### config.mk
export PLATFORM = asap7
export DESIGN_NAME = ebi_master
export DESIGN_NICKNAME = d
export VERILOG_FILES = /design/src/rtl/ebi_pkg.sv /design/src/rtl/ebi_wait_cnt.sv /design/src/rtl/ebi_master.sv
export SDC_FILE = /design/constraint.sdc
export NUM_CORES = 1
export LEC_CHECK = 0
export BUFFER_PORTS_ARGS = -buffer_cell BUFx4_ASAP7_75t_R
export CAP_MARGIN = 20
export CORE_MARGIN = 1
export CORE_UTILIZATION = 40
export CORNER = BC
export DETAILED_ROUTE_END_ITERATION = 16
export GPL_ROUTABILITY_DRIVEN = 0
export MAX_ROUTING_LAYER = M5
export PLACE_DENSITY = 0.8
export SYNTH_ARGS = -nofsm -noshare
export SYNTH_HDL_FRONTEND = slang
export SYNTH_HIERARCHICAL = 1
export SYNTH_MINIMUM_KEEP_SIZE = 0
export SYNTH_SLANG_ARGS = --single-unit
### constraint.sdc
# times in ps, capacitances in fF
create_clock -name clk -period 210 [get_ports clk]
set_input_delay 42 -clock clk [delete_from_list [all_inputs] [get_ports clk]]
set_output_delay 42 -clock clk [all_outputs]
set_load 5 [all_outputs]
### src/rtl/ebi_pkg.sv
// Shared definitions for the EBI initiator: phase states, counter width,
// rd_wr encoding and the values the bus pins take while no cycle is running.
package ebi_pkg;

   localparam int CNT_W = 4;

   typedef enum logic [2:0] {
      ST_IDLE,
      ST_SETUP,
      ST_STROBE,
      ST_HOLD,
      ST_TURN
   } ebi_state_e;

   localparam logic RD = 1'b1;
   localparam logic WR = 1'b0;

   localparam logic       IDLE_CS_N    = 1'b1;
   localparam logic       IDLE_OE_N    = 1'b1;
   localparam logic [3:0] IDLE_WE_N    = 4'hF;
   localparam logic       IDLE_RD_WR   = RD;
   localparam logic       IDLE_DATA_OE = 1'b0;

endpackage

### src/rtl/ebi_wait_cnt.sv
// Loadable down-counter timing one bus phase; done is high once the count
// has reached zero, so a load value of N-1 gives a phase of N cycles.
module ebi_wait_cnt
   import ebi_pkg::*;
(
   input  logic             clk,
   input  logic             rst,
   input  logic             load,
   input  logic [CNT_W-1:0] load_val,
   output logic             done
);

   logic [CNT_W-1:0] cnt;

   always_ff @(posedge clk) begin
      if (rst) begin
         cnt <= '0;
      end else if (load) begin
         cnt <= load_val;
      end else if (cnt != '0) begin
         cnt <= cnt - 1'b1;
      end
   end

   assign done = (cnt == '0);

endmodule

### src/rtl/ebi_master.sv
// EBI bus initiator: turns a single-word valid/ready request into a
// cs_n/oe_n/we_n bus cycle with programmable setup, strobe, hold and turnaround.
module ebi_master
   import ebi_pkg::*;
#(
   parameter int SETUP_CYC  = 1,
   parameter int STROBE_CYC = 3,
   parameter int HOLD_CYC   = 1,
   parameter int TURN_CYC   = 1
) (
   input  logic        clk,
   input  logic        rst,
   input  logic        req_valid,
   output logic        req_ready,
   input  logic        req_write,
   input  logic [23:0] req_addr,
   input  logic [3:0]  req_be,
   input  logic [31:0] req_wdata,
   output logic        ack,
   output logic [31:0] rdata,
   output logic        busy,
   output logic        cs_n,
   output logic        oe_n,
   output logic [3:0]  we_n,
   output logic        rd_wr,
   output logic [23:0] ebi_addr,
   output logic [31:0] ebi_data_o,
   output logic        ebi_data_oe,
   input  logic [31:0] ebi_data_i
);

   if (SETUP_CYC < 1 || SETUP_CYC > 15) begin : g_bad_setup
      $error("SETUP_CYC must be in 1..15");
   end
   if (STROBE_CYC < 1 || STROBE_CYC > 15) begin : g_bad_strobe
      $error("STROBE_CYC must be in 1..15");
   end
   if (HOLD_CYC < 1 || HOLD_CYC > 15) begin : g_bad_hold
      $error("HOLD_CYC must be in 1..15");
   end
   if (TURN_CYC < 0 || TURN_CYC > 15) begin : g_bad_turn
      $error("TURN_CYC must be in 0..15");
   end

   localparam logic [CNT_W-1:0] SETUP_LD  = CNT_W'(SETUP_CYC - 1);
   localparam logic [CNT_W-1:0] STROBE_LD = CNT_W'(STROBE_CYC - 1);
   localparam logic [CNT_W-1:0] HOLD_LD   = CNT_W'(HOLD_CYC - 1);
   localparam logic [CNT_W-1:0] TURN_LD   = (TURN_CYC > 0) ? CNT_W'(TURN_CYC - 1) : '0;
   localparam bit               HAS_TURN  = (TURN_CYC > 0);

   ebi_state_e       state, state_nxt;
   logic             wr_q;
   logic [3:0]       be_q;
   logic             accept;
   logic             capture;
   logic             ack_nxt;
   logic             cnt_load;
   logic [CNT_W-1:0] cnt_val;
   logic             cnt_done;

   logic             wr_sel;
   logic [3:0]       be_sel;
   logic             active_nxt;
   logic             strobe_nxt;

   ebi_wait_cnt u_wait_cnt (
      .clk      (clk),
      .rst      (rst),
      .load     (cnt_load),
      .load_val (cnt_val),
      .done     (cnt_done)
   );

   always_comb begin
      // NOTE: every signal written here gets a default first, so no path can infer a latch.
      state_nxt = state;
      accept    = 1'b0;
      capture   = 1'b0;
      ack_nxt   = 1'b0;
      cnt_load  = 1'b0;
      cnt_val   = '0;
      unique case (state)
         ST_IDLE: begin
            if (req_valid && req_ready) begin
               accept    = 1'b1;
               state_nxt = ST_SETUP;
               cnt_load  = 1'b1;
               cnt_val   = SETUP_LD;
            end
         end
         ST_SETUP: begin
            if (cnt_done) begin
               state_nxt = ST_STROBE;
               cnt_load  = 1'b1;
               cnt_val   = STROBE_LD;
            end
         end
         ST_STROBE: begin
            if (cnt_done) begin
               capture   = ~wr_q;
               state_nxt = ST_HOLD;
               cnt_load  = 1'b1;
               cnt_val   = HOLD_LD;
            end
         end
         ST_HOLD: begin
            if (cnt_done) begin
               ack_nxt = 1'b1;
               if (!wr_q && HAS_TURN) begin
                  state_nxt = ST_TURN;
                  cnt_load  = 1'b1;
                  cnt_val   = TURN_LD;
               end else begin
                  state_nxt = ST_IDLE;
               end
            end
         end
         ST_TURN: begin
            if (cnt_done) begin
               state_nxt = ST_IDLE;
            end
         end
         default: state_nxt = ST_IDLE;
      endcase
   end

   // Pins are registered, so they are derived from the state being entered
   // and from the request fields as they will be latched on this edge.
   assign wr_sel     = accept ? req_write : wr_q;
   assign be_sel     = accept ? req_be : be_q;
   assign active_nxt = (state_nxt == ST_SETUP) || (state_nxt == ST_STROBE) ||
                       (state_nxt == ST_HOLD);
   assign strobe_nxt = (state_nxt == ST_STROBE);

   // NOTE: state is updated with non-blocking assignments so every register samples pre-edge values.
   always_ff @(posedge clk) begin
      if (rst) begin
         state       <= ST_IDLE;
         wr_q        <= 1'b0;
         be_q        <= '0;
         req_ready   <= 1'b1;
         ack         <= 1'b0;
         busy        <= 1'b0;
         rdata       <= '0;
         ebi_addr    <= '0;
         ebi_data_o  <= '0;
         cs_n        <= IDLE_CS_N;
         oe_n        <= IDLE_OE_N;
         we_n        <= IDLE_WE_N;
         rd_wr       <= IDLE_RD_WR;
         ebi_data_oe <= IDLE_DATA_OE;
      end else begin
         state <= state_nxt;
         if (accept) begin
            wr_q     <= req_write;
            be_q     <= req_be;
            ebi_addr <= req_addr;
            if (req_write) begin
               ebi_data_o <= req_wdata;
            end
         end
         if (capture) begin
            rdata <= ebi_data_i;
         end
         req_ready   <= (state_nxt == ST_IDLE);
         busy        <= (state_nxt != ST_IDLE);
         ack         <= ack_nxt;
         cs_n        <= active_nxt ? 1'b0 : IDLE_CS_N;
         oe_n        <= (strobe_nxt && !wr_sel) ? 1'b0 : IDLE_OE_N;
         we_n        <= (strobe_nxt && wr_sel) ? ~be_sel : IDLE_WE_N;
         rd_wr       <= active_nxt ? (wr_sel ? WR : RD) : IDLE_RD_WR;
         ebi_data_oe <= active_nxt && wr_sel;
      end
   end

endmodule

==> results of run 1 <==
## cell type report
class | instances | area [sq um]
Multi-Input combinational cell | 236 | 24.1
Inverter | 111 | 4.86
Tap cell | 92 | 2.68
Clock buffer | 15 | 1.49
Timing Repair Buffer | 213 | 21.9
Tie cell | 3 | 0.131
Sequential cell | 111 | 32.4
Fill cell | 738 | 69.4
## layer usage
metal / part of all wire / global-route usage / routed length, um / up-vias
M1: - / - / - / 1957
M2: 0.35 / 0.162 / 503 / 2389
M3: 0.47 / 0.160 / 675 / 289
M4: 0.089 / 0.0277 / 127 / 124
M5: 0.083 / 0.0460 / 118 / 0
M6: 0 / - / 0 / 0
M7: 0 / - / 0 / -
## Yosys cell counts
cell        n  area, sq um
INVx1     111         4.86
OAI21x1     2        0.233
AND4x2      2        0.233
OA211x2    92         10.7
AO21x1      3        0.262
TIELOx1     1       0.0437
NAND2x2     1        0.146
BUFx3      11        0.962
DFFHQNx1  111         32.4
OR2x2      25         2.19
AND4x1      3        0.306
OR4x1       7        0.714
NAND2x1    75         6.56
OR5x1       1        0.117
BUFx2      19         1.39
NOR2x1      1       0.0875
XOR2x2      1        0.160
AND3x1      4        0.350
BUFx6f      4        0.583
OA31x2      1        0.219
AOI21x1     6        0.700
AND2x2      3        0.262
AND5x1      2        0.233
OR3x1       7        0.612
## per-stage QoR
stage,power (mW),utilization,hold slack (ps)
floorplan,2.53,-,36.7
global placement,2.97,0.547,47.2
detailed placement,3.00,0.547,48.5
CTS,3.37,0.557,3.73
global route,3.47,0.558,2.14
finish,3.36,0.558,6.07
## report_power, final
group / switching (mW) / leakage, nW / total [mW] / internal (mW)
Clock: 0.245 / 1.08 / 0.400 / 0.156
Combinational: 0.836 / 39.9 / 1.64 / 0.801
Sequential: 0.131 / 17.9 / 1.32 / 1.19
## flip-flops by register name, indices dropped and copies added, names as in the netlist
signal	flops
ack	1
state	3
req_ready	1
u_wait_cnt/cnt	4
we_n	4
oe_n	1
rdata	32
busy	1
ebi_data_o	32
be_q	4
ebi_data_oe	1
rd_wr	1
cs_n	1
wr_q	1
ebi_addr	24
## worst paths after layout
path / start / endpoint / slack, ps / depth (start not counted)
max: u_wait_cnt/cnt[3] / rdata[25] / -1 / 6
min: rst / u_wait_cnt/cnt[1] / 6 / 2
max reg2reg: u_wait_cnt/cnt[3] / rdata[25] / -1 / 6
min reg2reg: u_wait_cnt/cnt[3] / u_wait_cnt/cnt[3] / 50 / 2
## kinds of logic after synthesis
logic type      Yosys count
flops                   111
xor+xnor                  1
buf+inv                 145
other cells               1
compound gates          104
simple gates            131
## what timing repair did
action / 4_1_cts / 5_1_grt
resized for setup: 0 / 0
hold buffers: 0 / 0
setup buffers: 0 / 2
setup endpoints to repair: 0 / 16
==> results.cfg, run 1 <==
[yosys]
synth_fa_ha_area_frac = 0
yosys_register_bits = 111
synth_xor_area_frac = 0.00249
ys_seq_area_frac = 0.503
synth_comb_area_leader = compound AO/OA/AOI/OAI gates
synth_warnings = 33
synth_compound_area_frac = 0.189
yosys.area_share.simple = 0.184
syn-instance-count = 493
syn_area_per_cell_sq_um = 0.130
syn_area_sq_um = 64.3
ys_types = 24

[placement]
post-place-ws_ps = 3.12
dp_hpwl_mm = 1.12
post_dp_cell_area_sq_um = 85.9
dp.cells = 764
port_buffers = 194

[route]
drt-initial-drc-count = 145
antenna_left = 0
finalWirelength_mm = 1.43
via_per_inst = 6.09
route.vias.total = 4759
drc = 0
drtPass1Iterations = 3
post_drt_wl_per_cell_um = 1.82

[die]
die_h_um = 14.7
core_area_sq_um = 157
die_x_um = 14.7
die_area_sq_um = 215
start_util = 0.410
ioPinCount = 195
rows = 46

[timing]
drv_slew = 0
timing.slew.headroom = 0.706
min_period_ps = 211
skew_ps = 3.80
hold_viol = 0
tightest_slew_ps = 94.1
finalCritPeriodShare = 1.01
timing.final.ws_setup_ps = -1.28
setup_viol = 2
max_freq_ghz = 4.73
fin_setup_tns_ps = -2.20

[setup_path]
crit_required_ps = 251
cp_max_fo = 48
path_class = register to register
cpLargestDelayFamily = simple AND/OR/NAND/NOR gates
worst_ep_arrival_time_ps = 252
slowest_stage = DFFHQNx1
cp-start-kind = register
crit_chain = AND4x2 > NAND2x1 > OR4x2 > BUFx24 > NAND2x1 > OA211x2
cp_common_cell = NAND2x1
crit_path_end_kind = register
cp_slowest_stage_delay_ps = 45
critPathBufInv = 1

[outcome]
status = finished, violations left
failed_checks = setup timing

[power_and_ir_drop]
p_leak_nw = 58.9
power-per-cell-area_mw_per_mm2 = 38400
ir_worst_vdd_v = 0.00930

[finish]
layout-drive-gt1-share = 0.517
mostFrequentLayoutCells = BUFx4 (203), INVx1 (111), DFFHQNx1 (110)
diodes = 0
final_nets = 781
layout_commonest_cell = BUFx4
area_growth_pct = 36.1
design_area_sq_um = 87.6
layout.cells.non_filler = 781

[grt]
track_usage = 0.105
grt_pass1_vias = 4781
grt_pass1_wl_mm = 2.24
grt-ovfl-total = 0
grt_max_degree = 52

[clock_network]
cts-buffers-inserted = 9
cts_buffer_depth = 2
clock_latency_ps = 49
root_buffer = BUFx4
cts_tree = built
clk_pin_slew_ps = 21
htreeDepth = 3
cts_sinks = 111

[run]
cap_violations = 0

[hold_path]
hp-class = primary input to register
Power figures use the tool's default switching activity.
==> run 2: changes to the inputs <==
CORE_MARGIN = 3   (was 1)
==> run 2 against run 1 <==
  * The flow now finishes without violations
  * Worst hold slack got worse by 1.6 ps
  * Critical path depth unchanged
  * Total power increased by 1.3%
  * Fmax increased by 3.4%
  * Count of clock-buffer cells in the layout decreased by 2
  * Combinational power about the same
  * Clock power increased by 11%
  * Non-clock buffer count decreased by 2
  * Via count about the same
  * Sequential power about the same
  * Clock skew decreased by 0.41 ps
  * Sequential share of layout area about the same
  * Critical endpoint is now rdata[29]
==> results.cfg, run 2 (synthesized netlist as in run 1, its figures left out) <==
[clock_network]
cts_hold_buf = 0
clock_latency_ps = 50
clk_pin_slew_ps = 23
post_cts_resized = 0
root_buffer = BUFx4
cts_buffer_depth = 2
htreeDepth = 3
cts-buffers-inserted = 9
cts_tree = built
cts_setup_buffers = 0
cts_sinks = 111

[die]
die_area_sq_um = 349
rows = 46
core_area_sq_um = 157
ioPinCount = 195
start_util = 0.410
die_h_um = 18.7
die_x_um = 18.7

[timing]
min_period_ps = 204
max_freq_ghz = 4.89
tightest_slew_ps = 84.8
hold_viol = 0
skew_ps = 3.40
fin_setup_tns_ps = 0
rsz0062_at_grt = false
setup_viol = 0
finalCritPeriodShare = 0.973
timing.slew.headroom = 0.735
drv_slew = 0

[power_and_ir_drop]
ir_worst_vdd_v = 0.00965
power-per-cell-area_mw_per_mm2 = 38900
p_leak_nw = 58.5

[run]
cap_violations = 0

[route]
antenna_left = 0
via_per_inst = 6.10
route.vias.total = 4758
drtPass1Iterations = 3
finalWirelength_mm = 1.83
drt-initial-drc-count = 118
drc = 0
post_drt_wl_per_cell_um = 2.35

[finish]
fin_util = 0.558
area_growth_pct = 36.1
layout_commonest_cell = BUFx4
fillCellCount = 815
top_regs = ebi_data_o (32), rdata (32), ebi_addr (24)
final_nets = 779
seqCellArea_sq_um = 32.4
multi_input_area_sq_um = 24.1
layout-drive-gt1-share = 0.516
mostFrequentLayoutCells = BUFx4 (203), INVx1 (111), DFFHQNx1 (110)
diodes = 0

[placement]
port_buffers = 194
dp_hpwl_mm = 1.50

[setup_path]
crit_required_ps = 253
cp-start-kind = register
worst_ep_arrival_time_ps = 247
cp_max_fo = 34
path_class = register to register
reg2regPathDepth = 6
crit_path_end_kind = register

[hold_path]
min_path_cells = 2
hp-class = primary input to register

[grt]
grt-ovfl-total = 0
grt_max_degree = 49
grt_pass1_vias = 4725
track_usage = 0.0808
grt_pass1_wl_mm = 2.67

[outcome]
status = completed
-- run 2: cell count changes in the layout (fill, tap and decap cells not counted), sizes merged --
| cell | change |
|---|---|
| BUF | -4 |
| INV | +3 |
-- run 2: power breakdown --
part           internal (mW)  switching (mW)
registers               1.19           0.125
clock network          0.176           0.269
logic                  0.790           0.854
-- run 2: cell type report --
type                       instances  share of cell area
clock inverter                     3             0.00333
tap                               92              0.0307
multi-input combinational        236               0.276
tie                                3             0.00150
timing repair buffer             211               0.247
inverter                         111              0.0555
sequential                       111               0.370
clock buffer                      13              0.0167
-- run 2: routing by layer --
layer,vias to the layer above,GRT usage,wire [um]
M7,-,-,0
M3,289,0.117,803
M6,0,-,0
M1,1954,-,-
M5,0,0.0480,230
M4,145,0.0316,202
M2,2370,0.110,593
-- run 2: worst max-delay path, cell delays in order (launching register included) --
cell and delay (ps):
DFFHQNx1 45, AND4x2 30, NAND2x1 9, OR4x2 38, BUFx6f 22, NAND2x1 17
OA211x2 21
-- run 2: metrics by stage --
stage / power, mW / setup WS, ps / hold slack (ps) / instances / instance area, sq um
2_1_floorplan: 2.53 / 0.187 / 36.7 / 495 / 64.7
3_3_place_gp: 2.99 / 16.3 / 47.9 / 764 / 85.8
3_5_place_dp: 3.01 / 12.7 / 49.1 / 764 / 85.8
4_1_cts: 3.43 / 14.2 / 1.68 / 780 / 87.5
5_1_grt: 3.52 / 2.88 / 0.486 / 780 / 87.5
6_report: 3.41 / 5.71 / 4.52 / 780 / 87.5
-- run 2: path summary, 6_finish.rpt --
kind	start	to	slack [ps]
worst min-delay path	rst	u_wait_cnt/cnt[1]	5
worst max register to register	u_wait_cnt/cnt[3]	rdata[29]	6
worst min register to register	u_wait_cnt/cnt[3]	u_wait_cnt/cnt[3]	51
worst max-delay path	u_wait_cnt/cnt[3]	rdata[29]	6
==> run 3: changes to the inputs <==
CELL_PAD_IN_SITES_DETAIL_PLACEMENT = 1   (was default)
CELL_PAD_IN_SITES_GLOBAL_PLACEMENT = 1   (was default)
CORE_UTILIZATION = 34   (was 40)
PLACE_DENSITY = 0.87   (was 0.8)
==> run 3 against run 2 <==
  * Sequential cell count stayed put
  * Combinational power hardly changed
  * Sequential power hardly changed
==> results.cfg, run 3 (synthesized netlist as in run 1, its figures left out) <==
[outcome]
status = completed

[finish]
layout-drive-gt1-share = 0.519
top_regs = ebi_data_o (32), rdata (32), ebi_addr (24)
diodes = 0
mostFrequentLayoutCells = BUFx4 (203), INVx1 (111), DFFHQNx1 (110)
layout_commonest_cell = BUFx4
final_nets = 783
fillCellCount = 1204
area_growth_pct = 37.4
multi_input_area_sq_um = 24.1
seqCellArea_sq_um = 32.4

[run]
cap_violations = 0

[placement]
port_buffers = 194
post-place-ws_ps = 11.1
dp_hpwl_mm = 1.66

[hold_path]
hp-class = primary input to register

[die]
ioPinCount = 195
die_h_um = 19.8
die_x_um = 19.8
rows = 50
start_util = 0.347
core_area_sq_um = 185
die_area_sq_um = 390

[setup_path]
cpLargestDelayFamily = simple AND/OR/NAND/NOR gates
critPathBufInv = 1
cp_max_fo = 18
cp_common_cell = NAND2x1
path_class = register to register
crit_required_ps = 252
slowest_stage = DFFHQNx1
crit_path_end_kind = register
crit_chain = AND4x2 > NAND2x1 > OR4x2 > BUFx3 > NAND2x1 > OA211x2
worst_ep_arrival_time_ps = 241
cp_slowest_stage_delay_ps = 45
cp-start-kind = register

[route]
routed.top_layer = M5
wl_m2_um = 698
finalWirelength_mm = 1.99
drt-initial-drc-count = 90
wl_m4_um = 224
drc = 0
route.vias.total = 4990
antenna_left = 0
drtPass1Iterations = 4
post_drt_wl_per_cell_um = 2.51
routed-wl-m3_um = 882
via_per_inst = 6.30

[timing]
drv_slew = 0
timing.final.ws_setup_ps = 10.6
timing.slew.headroom = 0.643
setup_viol = 0
hold_viol = 0
fin_setup_tns_ps = 0
rsz0062_at_grt = false
min_period_ps = 199
finalCritPeriodShare = 0.949
tightest_slew_ps = 114
max_freq_ghz = 5.02
skew_ps = 4.41

[power_and_ir_drop]
ir_worst_vdd_v = 0.00724
p_leak_nw = 59.2
power-per-cell-area_mw_per_mm2 = 39300

[grt]
grt-ovfl-total = 0
grt_pass1_vias = 5056
grt_pass1_wl_mm = 2.91
grt_max_degree = 54
track_usage = 0.0786

[clock_network]
cts-buffers-inserted = 9
clk_pin_slew_ps = 25
post_cts_resized = 0
cts_buffer_depth = 2
cts_hold_buf = 0
cts_sinks = 111
htreeDepth = 3
cts_tree = built
root_buffer = BUFx4
cts_setup_buffers = 0
clock_latency_ps = 51
[run 3: layout make-up]
class / count / share of cell area
tap: 100 / 0.0330
timing repair buffer: 215 / 0.248
tie: 3 / 0.00149
clock buffer: 12 / 0.0180
sequential: 111 / 0.367
inverter: 111 / 0.0550
clock inverter: 4 / 0.00462
multi-input combinational: 236 / 0.273
[run 3: path summary, 6_finish.rpt]
| path | start | to | slack (ps) | depth (start not counted) |
|---|---|---|---|---|
| max | u_wait_cnt/cnt[3] | rdata[26] | 11 | 6 |
| min | rst | u_wait_cnt/cnt[1] | 3 | 2 |
| max reg2reg | u_wait_cnt/cnt[3] | rdata[26] | 11 | 6 |
| min reg2reg | be_q[2] | we_n[2] | 50 | 1 |
[run 3: through the flow]
stage          cells   util  instance area [sq um]  power [mW]  hold WS, ps
2_1_floorplan    495      -                   64.7        2.53         36.7
3_3_place_gp     776  0.466                   86.4        3.00         47.3
3_5_place_dp     776  0.466                   86.4        3.04         48.7
4_1_cts          792  0.477                   88.4        3.51         1.47
5_1_grt          792  0.477                   88.4        3.59       0.0714
6_report         792  0.477                   88.4        3.47         3.36
[run 3: routing by layer]
layer	vias up	track usage
M1	1962	-
M2	2610	0.114
M3	289	0.118
M4	129	0.0333
M5	0	0.0322
M6	0	-
M7	-	-
[run 3: power by group]
part           switching (mW)  internal, mW
registers               0.130          1.19
logic                   0.865         0.797
clock network           0.283         0.205
total                    1.28          2.20
